## config.mk

```make
export PLATFORM = asap7
export DESIGN_NAME = alu_operand_sequencer
export DESIGN_NICKNAME = d
export VERILOG_FILES = /design/src/rtl/alu_operand_sequencer.sv
export SDC_FILE = /design/constraint.sdc
export NUM_CORES = 1
export LEC_CHECK = 0
export CAP_MARGIN = 10
export CORE_MARGIN = 1
export CORE_UTILIZATION = 45
export CORNER = WC
export CTS_CLUSTER_SIZE = 16
export DETAILED_ROUTE_END_ITERATION = 10
export DONT_BUFFER_PORTS = 1
export PLACE_DENSITY = 0.68
export SKIP_LAST_GASP = 1
export SLEW_MARGIN = 15
export SYNTH_ARGS = -nofsm -noshare
export SYNTH_HDL_FRONTEND = slang
export SYNTH_SLANG_ARGS = --single-unit
```

## constraint.sdc

```tcl
# times in ps, capacitances in fF
create_clock -name clk -period 410 [get_ports clk]
set_clock_uncertainty 15 [all_clocks]
set_input_delay 82 -clock clk [delete_from_list [all_inputs] [get_ports clk]]
set_output_delay 82 -clock clk [all_outputs]
set_load 5 [all_outputs]
```

## src/rtl/alu_operand_sequencer.sv

```systemverilog
// alu_operand_sequencer
//   Issue stage in front of a combinational ALU. It accepts a request over a
//   valid/ready handshake and registers the operands and function onto the
//   ALU inputs. It holds them for SETTLE cycles, then captures the ALU result
//   into a first-word-fall-through result FIFO that is drained downstream.
//
// Ports
//   clk, rst_n                  clock, asynchronous active-low reset
//   req_valid/req_ready         request handshake
//   req_a, req_b, req_func      request operands and function code
//   alu_a, alu_b, alu_func      registered ALU inputs, held until the next accept
//   alu_out                     combinational ALU result
//   res_valid/res_ready         result handshake (FIFO head)
//   res_out, res_func           FIFO head: result and the function that produced it
//   busy                        high while an op is settling
//   op_count                    completed captures, wraps at 256
//
// state | meaning
// IDLE  | waiting for a request; accepts when the FIFO has room
// WAIT  | ALU inputs held; settle counter runs down, capture on count==1
module alu_operand_sequencer #(
    parameter int W      = 2,
    parameter int FUNC_W = 4,
    parameter int SETTLE = 1,
    parameter int DEPTH  = 4
) (
    input  logic              clk,
    input  logic              rst_n,
    input  logic              req_valid,
    output logic              req_ready,
    input  logic [W-1:0]      req_a,
    input  logic [W-1:0]      req_b,
    input  logic [FUNC_W-1:0] req_func,
    output logic [W-1:0]      alu_a,
    output logic [W-1:0]      alu_b,
    output logic [FUNC_W-1:0] alu_func,
    input  logic [W-1:0]      alu_out,
    output logic              res_valid,
    input  logic              res_ready,
    output logic [W-1:0]      res_out,
    output logic [FUNC_W-1:0] res_func,
    output logic              busy,
    output logic [7:0]        op_count
);
    localparam int PW = $clog2(DEPTH);

    typedef enum logic {IDLE, WAIT} state_t;

    state_t            state, state_nxt;
    logic [3:0]        settle_cnt, settle_cnt_nxt;
    logic              accept, capture, pop;

    logic [W-1:0]      res_mem  [DEPTH];
    logic [FUNC_W-1:0] func_mem [DEPTH];
    logic [PW-1:0]     wr_ptr, rd_ptr;
    logic [PW:0]       fifo_count;

    assign req_ready = (state == IDLE) && (fifo_count < (PW+1)'(DEPTH));
    assign busy      = (state == WAIT);
    assign res_valid = (fifo_count != '0);
    assign res_out   = res_mem[rd_ptr];
    assign res_func  = func_mem[rd_ptr];
    assign pop       = res_valid && res_ready;

    always_comb begin
        state_nxt      = state;
        settle_cnt_nxt = settle_cnt;
        accept         = 1'b0;
        capture        = 1'b0;
        case (state)
            IDLE: begin
                if (req_valid && req_ready) begin
                    accept         = 1'b1;
                    settle_cnt_nxt = 4'(SETTLE);
                    state_nxt      = WAIT;
                end
            end
            WAIT: begin
                settle_cnt_nxt = settle_cnt - 4'd1;
                if (settle_cnt == 4'd1) begin
                    capture   = 1'b1;
                    state_nxt = IDLE;
                end
            end
            default: state_nxt = IDLE;
        endcase
    end

    always_ff @(posedge clk or negedge rst_n) begin
        if (!rst_n) begin
            state      <= IDLE;
            settle_cnt <= '0;
            alu_a      <= '0;
            alu_b      <= '0;
            alu_func   <= '0;
            op_count   <= '0;
        end else begin
            state      <= state_nxt;
            settle_cnt <= settle_cnt_nxt;
            if (accept) begin
                alu_a    <= req_a;
                alu_b    <= req_b;
                alu_func <= req_func;
            end
            if (capture)
                op_count <= op_count + 8'd1;
        end
    end

    // Storage is reset so the head reads zero out of reset.
    always_ff @(posedge clk or negedge rst_n) begin
        if (!rst_n) begin
            for (int i = 0; i < DEPTH; i++) begin
                res_mem[i]  <= '0;
                func_mem[i] <= '0;
            end
            wr_ptr     <= '0;
            rd_ptr     <= '0;
            fifo_count <= '0;
        end else begin
            if (capture) begin
                res_mem[wr_ptr]  <= alu_out;
                func_mem[wr_ptr] <= alu_func;
                wr_ptr           <= wr_ptr + PW'(1);
            end
            if (pop)
                rd_ptr <= rd_ptr + PW'(1);
            case ({capture, pop})
                2'b10:   fifo_count <= fifo_count + (PW+1)'(1);
                2'b01:   fifo_count <= fifo_count - (PW+1)'(1);
                default: fifo_count <= fifo_count;
            endcase
        end
    end

    // Accept is gated on FIFO room with one op in flight, so a push into a full FIFO is a design bug.
    always @(posedge clk) begin
        if (rst_n && capture)
            assert (fifo_count != (PW+1)'(DEPTH));
    end

endmodule

```

---- After elaboration in Yosys (flattened, before gate mapping) ----
Cells that the tools add are included.
Widths: inputs -> output; s select.
word-level totals
  memory bits (read-only) ................. 0
  output and inout port bits .............. 25
  logic and storage cells ................. 61
  memories kept ........................... 0
  latch bits .............................. 0
  bits in registers ....................... 52
  bits in writable memories ............... 0
operators by class
  shift-type cells ........................ 0
  magnitude comparators ................... 4
  multiply operators ...................... 0
  div/mod/pow operators ................... 0
  muxes and demuxes ....................... 21
  equal/unequal tests ..................... 4
  reduce and logical (&&, ||, !) cells .... 6
  bitwise logic cells ..................... 3
  add/subtract/negate cells ............... 6
operator list
  operator             count
  $bwmux 16            1
  $mux 4               4
  $add 8x1->8 const B  1
  $bmux 4 s2           1
  $bwmux 8             1
  $demux 4 s2          1
  $pmux 4 s2           1
  $ge 3x3->1 const B   2
  $mux 2               3
  $not 2->3            2
  $pmux 3 s2           1
  $mux 1               5
  $add 2x1->2 const B  2
  $bmux 2 s2           1
  $demux 2 s2          1
  $eq 4x1->1 const B   1
  $logic_and 1x1->1    4
  $sub 4x1->4 const B  1
  $add 3x1->3 const B  1
  $lt 3x1->1 const B   1
  $lt 3x3->1 const B   1
  $reduce_bool 3->1    1
  $sub 3x1->3 const B  1
  $eq 2x1->1 const B   1
  5 further kinds      5

---- Depth between registers and ports, before layout ----
Gate-level depths: netlist of the first run.
  depth in word-level cells ............... 6
  depth in mapped cells ................... 6

---- Worst setup path after synthesis of the first run ----
OpenSTA, ideal clock, no wires.
  kind .................................... register -> output
  start point ............................. reg rd_ptr[1]
  end point ............................... out res_func[1]
  path slack .............................. 6.3 ps
  stages on the path, launching flop included .. 6
  arrival time ............................ 306.7 ps
  path buffers ............................ 2
  path through ............................ DFFASRHQNx1 BUFx2 BUFx2 NAND2x1 OA211x2 AO21x1
on the way
  word-level cells in the longest chain between the ends .. 4
RTL lines
  what                                       RTL line  RTL
  start, declared                            55        logic [PW-1:0] wr_ptr, rd_ptr;
  start signal, assigned                     127       rd_ptr <= rd_ptr + PW'(1);
  $not 2->3 (not written as such)            62        assign res_func = func_mem[rd_ptr];
  $bmux 4 s2                                 62
  $mux 4 (not written as such) (2 in a row)  62
  end, declared                              41        output logic [FUNC_W-1:0] res_func,
Every way passes these cells. The select of a mux whose other input is x is not followed.

---- Worst setup path after layout of the first run ----
  start point ............................. reg rd_ptr[1]
  end point ............................... out res_func[3]
Same word-level chain as after synthesis.

==> out/results.txt, run 1 <==
length of routed wiring on M2 - 275 microns
Place WS - 18.8 ps
number of global-route vias before repair - 2,382
Tightest Hold Check Type - in -> async
nets@finish - 373
Detailed Routing Iterations Pass 1 - 4
First DRT Iteration DRCs - 85
Least-Margin Pin Slew - 134 ps
count leader, synth - DFFASRHQNx1
Most used DFF post-synth - DFFASRHQNx1
fin crit share - 115%
Yosys top cell area share - 50.5%
Slew HR - 58.1%
Syn Inst Count - 264
Die Footprint - 128 sq um
M4 routed WL - 68 microns
post-synthesis sequential area ratio - 50.5%
total CTS buffers - 5
global placer's final weighted congestion - 0.559
port bufs - 0
Avg WL per Cell - 1.65 microns
CTS Buffer Depth - 2
Cell variety after synth - 29
CP Launch Type - flop
# DRC - 0
row cnt - 34
pins over their slew limit - 0
clk slew on worst S/H paths - 79 ps
DP HPWL - 477 microns
worst vdd ir - 3.53 mV
Fin. Hold Viols - 0
clock latency on the worst-skew pair - 92 ps
Leak Pwr - 0.423 uW
Setup WS post-layout - -62.5 ps
Vias - 2,612
Die W - 11.3 microns
yosys warns - 1
M3 wire len - 344 microns
clock network power share - 8.4%
largest net degree at the start of global routing - 41
clock sink count - 52
Syn Std Cell Area - 39.0 sq um
all-layer global routing usage - 7.04%
Critical Path RT - 313 ps
chip height - 11.3 microns
H-tree depth - 2
I/O pin count - 39
vias per inst - 6.10
Initial Utilization - 46.0%
RSZ-0062 raised after global routing - yes
syn_area_per_cell - 0.148 sq um
MaxCap Viol Count - 0
top post-synthesis cells by area - DFFASRHQNx1 51%, OA21x2 6.0%, AO21x1 5.6%
Crit Path Class - reg -> out
failing checks - negative setup slack
outcome - complete, but fails checks
Final min period - 473 ps
sw frac - 41.8%
core box area - 84.8 sq um
global-route wire length before repair - 1.14 mm
final setup violating endpoints - 6
Synth area leader - DFFASRHQNx1
register share of total power - 35.7%
crit end category - primary output
grt ovf - 0
share of cells above drive strength 1 - 35.6%
fmax - 2120 MHz
Synth-to-Final Area Change - 22.2%
Synth Register Bits - 52
PwrDens - 14,000 nW/um^2
Total Power - 668 uW
antenna-violating nets left - 0
Int Pwr - 388 uW
total routed wirelength - 707 microns
combinational share of power - 55.9%
Root Driver - BUFx2
Synth top cells by count - 52 x DFFASRHQNx1, 36 x INVx1, 25 x AO21x1, 25 x NAND2x1, 23 x OA21x2
Worst EP arrival - 376 ps
net switching power - 279 uW
CP max FO - 25
ys async rst share - 100%
RR Startpoint - busy$_DFF_PN0_
TritonCTS clock tree - done
CP startpoint - rd_ptr[1]$_DFFE_PN0P_
antenna cells - 0
-- cells by family (layout without fill, tap and decap cells) --
logic type / count (synthesis) / count (layout) / share of synthesized area (%)
compound gates: 67 / 67 / 17.5
xor+xnor: 12 / 12 / 5.01
buf+inv: 50 / 95 / 7.06
flops: 52 / 52 / 50.5
other cells: 1 / 52 / 0.112
simple gates: 82 / 82 / 19.8
-- power by group through the flow --
stage	clock network, uW	logic [uW]	registers (uW)
final	56.0	373	238
after global routing	60.0	391	243
after CTS	56.7	370	239
after detailed placement	0	339	243
after global placement	0	337	242
after floorplan	0	309	239
-- state kept, by name, summed over array words and instances (netlist names) --
register,cells
res_mem,8
settle_cnt,4
op_count,8
func_mem,16
busy,1
alu_func,4
rd_ptr,2
alu_a,2
alu_b,2
wr_ptr,2
fifo_count,3
-- final timing paths --
path	endpoint	slack (ps)	cells past startpoint
max	res_func[3]	-63	4
min	res_mem[7]$_DFFE_PN0P_	4	3
max in group asynchronous	res_mem[1]$_DFFE_PN0P_	279	4
max reg2reg	fifo_count[2]$_DFFE_PN0P_	3	7
min in group clk	fifo_count[0]$_DFFE_PN0P_	10	2
min reg2reg	func_mem[4]$_DFFE_PN0P_	65	1
-- critical path, cell delays in order, from the launching register on --
cell         delay [ps]
DFFASRHQNx1         103
BUFx10               48
NAND2x1              18
OA211x2              54
AO21x2               55
-- what timing repair did --
| action | in CTS | in global routing |
|---|---|---|
| setup endpoints to repair | 9 | 17 |
| hold buffers | 17 | 3 |
| pin swaps | 1 | 1 |
| endpoints found under the hold margin | 68 | 7 |
| setup buffers | 9 | 4 |
-- routing by layer --
metal  vias up  GRT usage [%]  part of all wire [%]
M1         998              -                     -
M2        1457           17.0                    39
M3         134           13.8                    49
M4          23           2.28                   9.6
M5           0           1.50                   2.5
M6           0              0                     0
M7           -              0                     0
-- per-stage QoR --
step	utilization [%]	hold slack (ps)	cells	TNS (ps)	area [sq um]
final	56.3	3.80	428	-357	47.7
after global routing	56.3	1.56	428	-449	47.7
after CTS	55.6	1.86	421	-389	47.1
after detailed placement	51.3	40.6	387	0	43.5
after global placement	51.3	40.8	387	0	43.5
after floorplan	-	38.8	315	0	41.2
-- layout by cell type (no fill, tap or decap), drive strengths merged --
| master | n |
|---|---|
| AOI211 | 1 |
| AND2 | 13 |
| CKINVDC | 1 |
| XNOR2 | 11 |
| BUF | 55 |
| OA211 | 7 |
| OA21 | 23 |
| AND3 | 12 |
| INV | 39 |
| TIEHI | 52 |
| AOI21 | 8 |
| NAND2 | 25 |
| XOR2 | 1 |
| OR5 | 5 |
| AO21 | 25 |
| OR4 | 3 |
| AND4 | 1 |
| OR2 | 6 |
| OAI21 | 2 |
| OR3 | 8 |
| NAND3 | 1 |
| NOR2 | 7 |
| DFFASRHQN | 52 |
| AOI22 | 1 |
| AND5 | 1 |
-- area by class of cell --
class / instances / area [sq um]
Timing Repair Buffer: 50 / 4.40
Sequential cell: 52 / 19.7
Tap cell: 68 / 1.98
Inverter: 37 / 1.63
Clock buffer: 5 / 0.365
Clock inverter: 3 / 0.525
Tie cell: 52 / 2.27
Multi-Input combinational cell: 161 / 16.8
Fill cell: 470 / 37.1
(Power assumes the default switching activity.)
==> inputs of run 2 (changes only) <==
--- a/config.mk
+++ b/config.mk
@@ -5,11 +5,12 @@
 export SDC_FILE = /design/constraint.sdc
 export NUM_CORES = 1
 export LEC_CHECK = 0
+export ABC_AREA = 1
 export CAP_MARGIN = 10
 export CORE_MARGIN = 1
 export CORE_UTILIZATION = 45
 export CORNER = WC
-export CTS_CLUSTER_SIZE = 16
+export CTS_CLUSTER_SIZE = 25
 export DETAILED_ROUTE_END_ITERATION = 10
 export DONT_BUFFER_PORTS = 1
 export PLACE_DENSITY = 0.68
==> run 2 against run 1 <==
  * Clock power is 2% higher
  * First-iteration DRC count is 41% lower
  * Largest power group unchanged
  * Synthesized cell count is 4.9% lower
  * Clock-buffer cell count is 2 higher
  * Via count is 9.9% lower
  * Worst setup slack better by 9.3 ps
  * The flow still finishes with violations (negative setup slack)
==> out/results.txt, run 2 <==
outcome - complete, but fails checks
failing checks - negative setup slack
Setup WS post-layout - -53.2 ps (+9.29 ps)
largest register by flop count - func_mem
Least-Margin Pin Slew - 145 ps (+10.7 ps)
fmax - 2160 MHz (+2.0%)
main combinational cell family by area after synthesis - simple AND/OR/NAND/NOR gates
vias per inst - 5.74 (-5.9%)
antenna-violating nets left - 0 (unchanged)
xor and xnor area share after synthesis - 4.49% (-0.52 points)
DP HPWL - 459 microns (-3.7%)
Most used DFF post-synth - DFFASRHQNx1
simple-gate share of the synthesized area - 19.9% (+0.14 points)
syn_area_per_cell - 0.157 sq um (+6.0%)
I/O pin count - 39 (unchanged)
Avg WL per Cell - 1.55 microns (-6.2%)
ys async rst share - 100% (unchanged)
Synth Register Bits - 52 (unchanged)
Largest regs - func_mem (16), op_count (8), res_mem (8)
Initial Utilization - 46.1% (+0.091 points)
# DRC - 0 (unchanged)
largest net degree at the start of global routing - 53 (+29%)
CTS Buffer Depth - 2 (unchanged)
total CTS buffers - 5 (unchanged)
all-layer global routing usage - 6.54% (-0.50 points)
Critical Path RT - 313 ps (about the same)
CP max FO - 6 (-76%)
crit end category - primary output
Synth top cells by count - 52 x DFFASRHQNx1, 37 x AO21x1, 37 x NAND2x1
Leak Pwr - 0.410 uW (-3.0%)
MaxCap Viol Count - 0 (unchanged)
total routed wirelength - 635 microns (-10%)
RSZ-0062 raised after global routing - yes
H-tree depth - 2 (unchanged)
post-synthesis adder-cell area fraction - 0% (unchanged)
PwrDens - 13,400 nW/um^2 (-4.1%)
Synth area leader - DFFASRHQNx1
CP Launch Type - flop
Vias - 2,354 (-9.9%)
Cell variety after synth - 28 (-3.4%)
most frequent cells in the layout - 52 x DFFASRHQNx1, 52 x TIEHIx1, 40 x BUFx2, 37 x AO21x1, 31 x OAI21x1
TritonCTS clock tree - done
Worst EP arrival - 366 ps (-9 ps)
post-synthesis compound-gate area fraction - 18.6% (+1.1 points)
final setup violating endpoints - 6 (unchanged)
Detailed Routing Iterations Pass 1 - 4 (unchanged)
clock sink count - 52 (unchanged)
Root Driver - BUFx2
post-layout util - 54.8% (-1.4 points)
share of cells above drive strength 1 - 27.8% (-7.8 points)
top post-synthesis cells by area - DFFASRHQNx1 50%, OAI21x1 9.2%, AO21x1 8.2%
Synth-to-Final Area Change - 18.9%
yosys warns - 1 (unchanged)
Yosys top cell area share - 50.1% (-0.39 points)
row cnt - 34 (unchanged)
number of global-route vias before repair - 2,352 (-1.3%)
fin area - 46.8 sq um (-2.0%)
Syn Std Cell Area - 39.3 sq um (+0.78%)
Die W - 11.3 microns (+0.32%)
clk slew on worst S/H paths - 72 ps (-7 ps)
global placer's final weighted congestion - 0.519 (-7.2%)
post-synthesis sequential area ratio - 50.1% (-0.39 points)
Tightest Hold Check Type - in -> reg
core box area - 85.3 sq um (+0.58%)
count leader, synth - DFFASRHQNx1
fin crit share - 113% (-2.3 points)
max reg flops - 16 (unchanged)
grt ovf - 0 (unchanged)
Fin. Hold Viols - 0 (unchanged)
Syn Inst Count - 251 (-4.9%)
clock latency on the worst-skew pair - 86 ps (-6 ps)
Die Footprint - 129 sq um (+0.64%)
FILL cells - 468 (-0.43%)
pins over their slew limit - 0 (unchanged)
Crit Path Class - reg -> out
port bufs - 0 (unchanged)
Final min period - 463 ps (-9.29 ps)
chip height - 11.3 microns (+0.32%)
First DRT Iteration DRCs - 50 (-41%)
global-route wire length before repair - 1.07 mm (-6.2%)
worst vdd ir - 3.61 mV (+2.2%)
Place WS - 26.2 ps (+7.39 ps)
Slew HR - 54.7% (-3.4 points)
nets@finish - 355 (-4.8%)
antenna cells - 0 (unchanged)
placed cell areas - 43.1 sq um (-0.94%)
[run 2: cell types whose count changed after synthesis, sizes merged, moves of 5 or more]
| cell | delta |
|---|---|
| AO21 | +12 |
| OAI21 | +29 |
| NAND2 | +14 |
| XNOR2 | -11 |
| INV | -9 |
| OA21 | -20 |
| OR5 | -5 |
| XOR2 | +10 |
| AND3 | -8 |
| AOI21 | -8 |
| OA211 | -7 |
| AND2 | -8 |
| NOR2 | +10 |
[run 2: worst max-delay path, stage by stage (launching register included)]
cell	delay, ps
DFFASRHQNx1	120
BUFx3	47
AO21x1	34
AO21x1	42
NAND2x2	33
[run 2: logic make-up (layout without fill, tap and decap cells)]
group / Yosys count / count (layout)
compound gates: 72 / 72
xor+xnor: 11 / 11
buf+inv: 38 / 78
flops: 52 / 52
other cells: 1 / 52
simple gates: 77 / 77
[run 2: metal layers]
layer / part of all wire, % / wire [microns] / vias to the layer above / GRT usage, %
M7: 0 / 0 / - / 0
M6: 0 / 0 / 0 / 0
M5: 3.8 / 24 / 0 / 2.13
M4: 6.9 / 44 / 27 / 2.41
M3: 51 / 323 / 72 / 13.6
M2: 38 / 242 / 1328 / 13.9
M1: - / - / 927 / -
[run 2: area by class of cell]
type	instances	area [sq um]	share of cell area, %
Inverter	28	1.37	2.93
Tap cell	68	1.98	4.24
Multi-Input combinational cell	160	17.4	37.2
Timing Repair Buffer	42	3.30	7.05
Tie cell	52	2.27	4.86
Sequential cell	52	19.7	42.2
Clock buffer	7	0.642	1.37
Clock inverter	1	0.0729	0.156
[run 2: worst paths after layout]
check                                               start  slack (ps)                       end  cells past startpoint
worst min register to register     res_mem[2]$_DFFE_PN0P_          63    res_mem[2]$_DFFE_PN0P_                      1
worst min-delay path                           alu_out[1]           8    res_mem[1]$_DFFE_PN0P_                      3
worst max-delay path                rd_ptr[1]$_DFFE_PN0P_         -53                res_out[0]                      4
min in group asynchronous                           rst_n          21  func_mem[10]$_DFFE_PN0P_                      3
max in group asynchronous                           rst_n         306   op_count[4]$_DFFE_PN0P_                      3
worst max register to register  settle_cnt[1]$_DFFE_PN0P_          16  func_mem[14]$_DFFE_PN0P_                      7
[run 2: stage by stage]
| step | total power, uW | setup TNS, ps | hold WS, ps | cells |
|---|---|---|---|---|
| finish | 628 | -307 | 8.04 | 410 |
| global route | 653 | -415 | 3.08 | 410 |
| CTS | 627 | -322 | 2.33 | 404 |
| detailed placement | 536 | 0 | 40.7 | 371 |
| global placement | 532 | 0 | 40.7 | 371 |
| floorplan | 507 | 0 | 38.8 | 302 |
[run 2: repair_timing]
action                                  CTS  global route
hold buffers                             20             1
pin swaps                                 5             2
endpoints found under the hold margin    68            16
endpoints found under the setup margin    8            11
setup buffers                             5             5
[run 2: power breakdown]
group | internal, uW | leakage (uW) | switching, uW | total [uW]
Combinational | 139 | 0.281 | 200 | 340
Sequential | 189 | 0.118 | 41.7 | 231
Clock | 20.6 | 0.0110 | 36.3 | 57.0
Total | 349 | 0.410 | 278 | 628
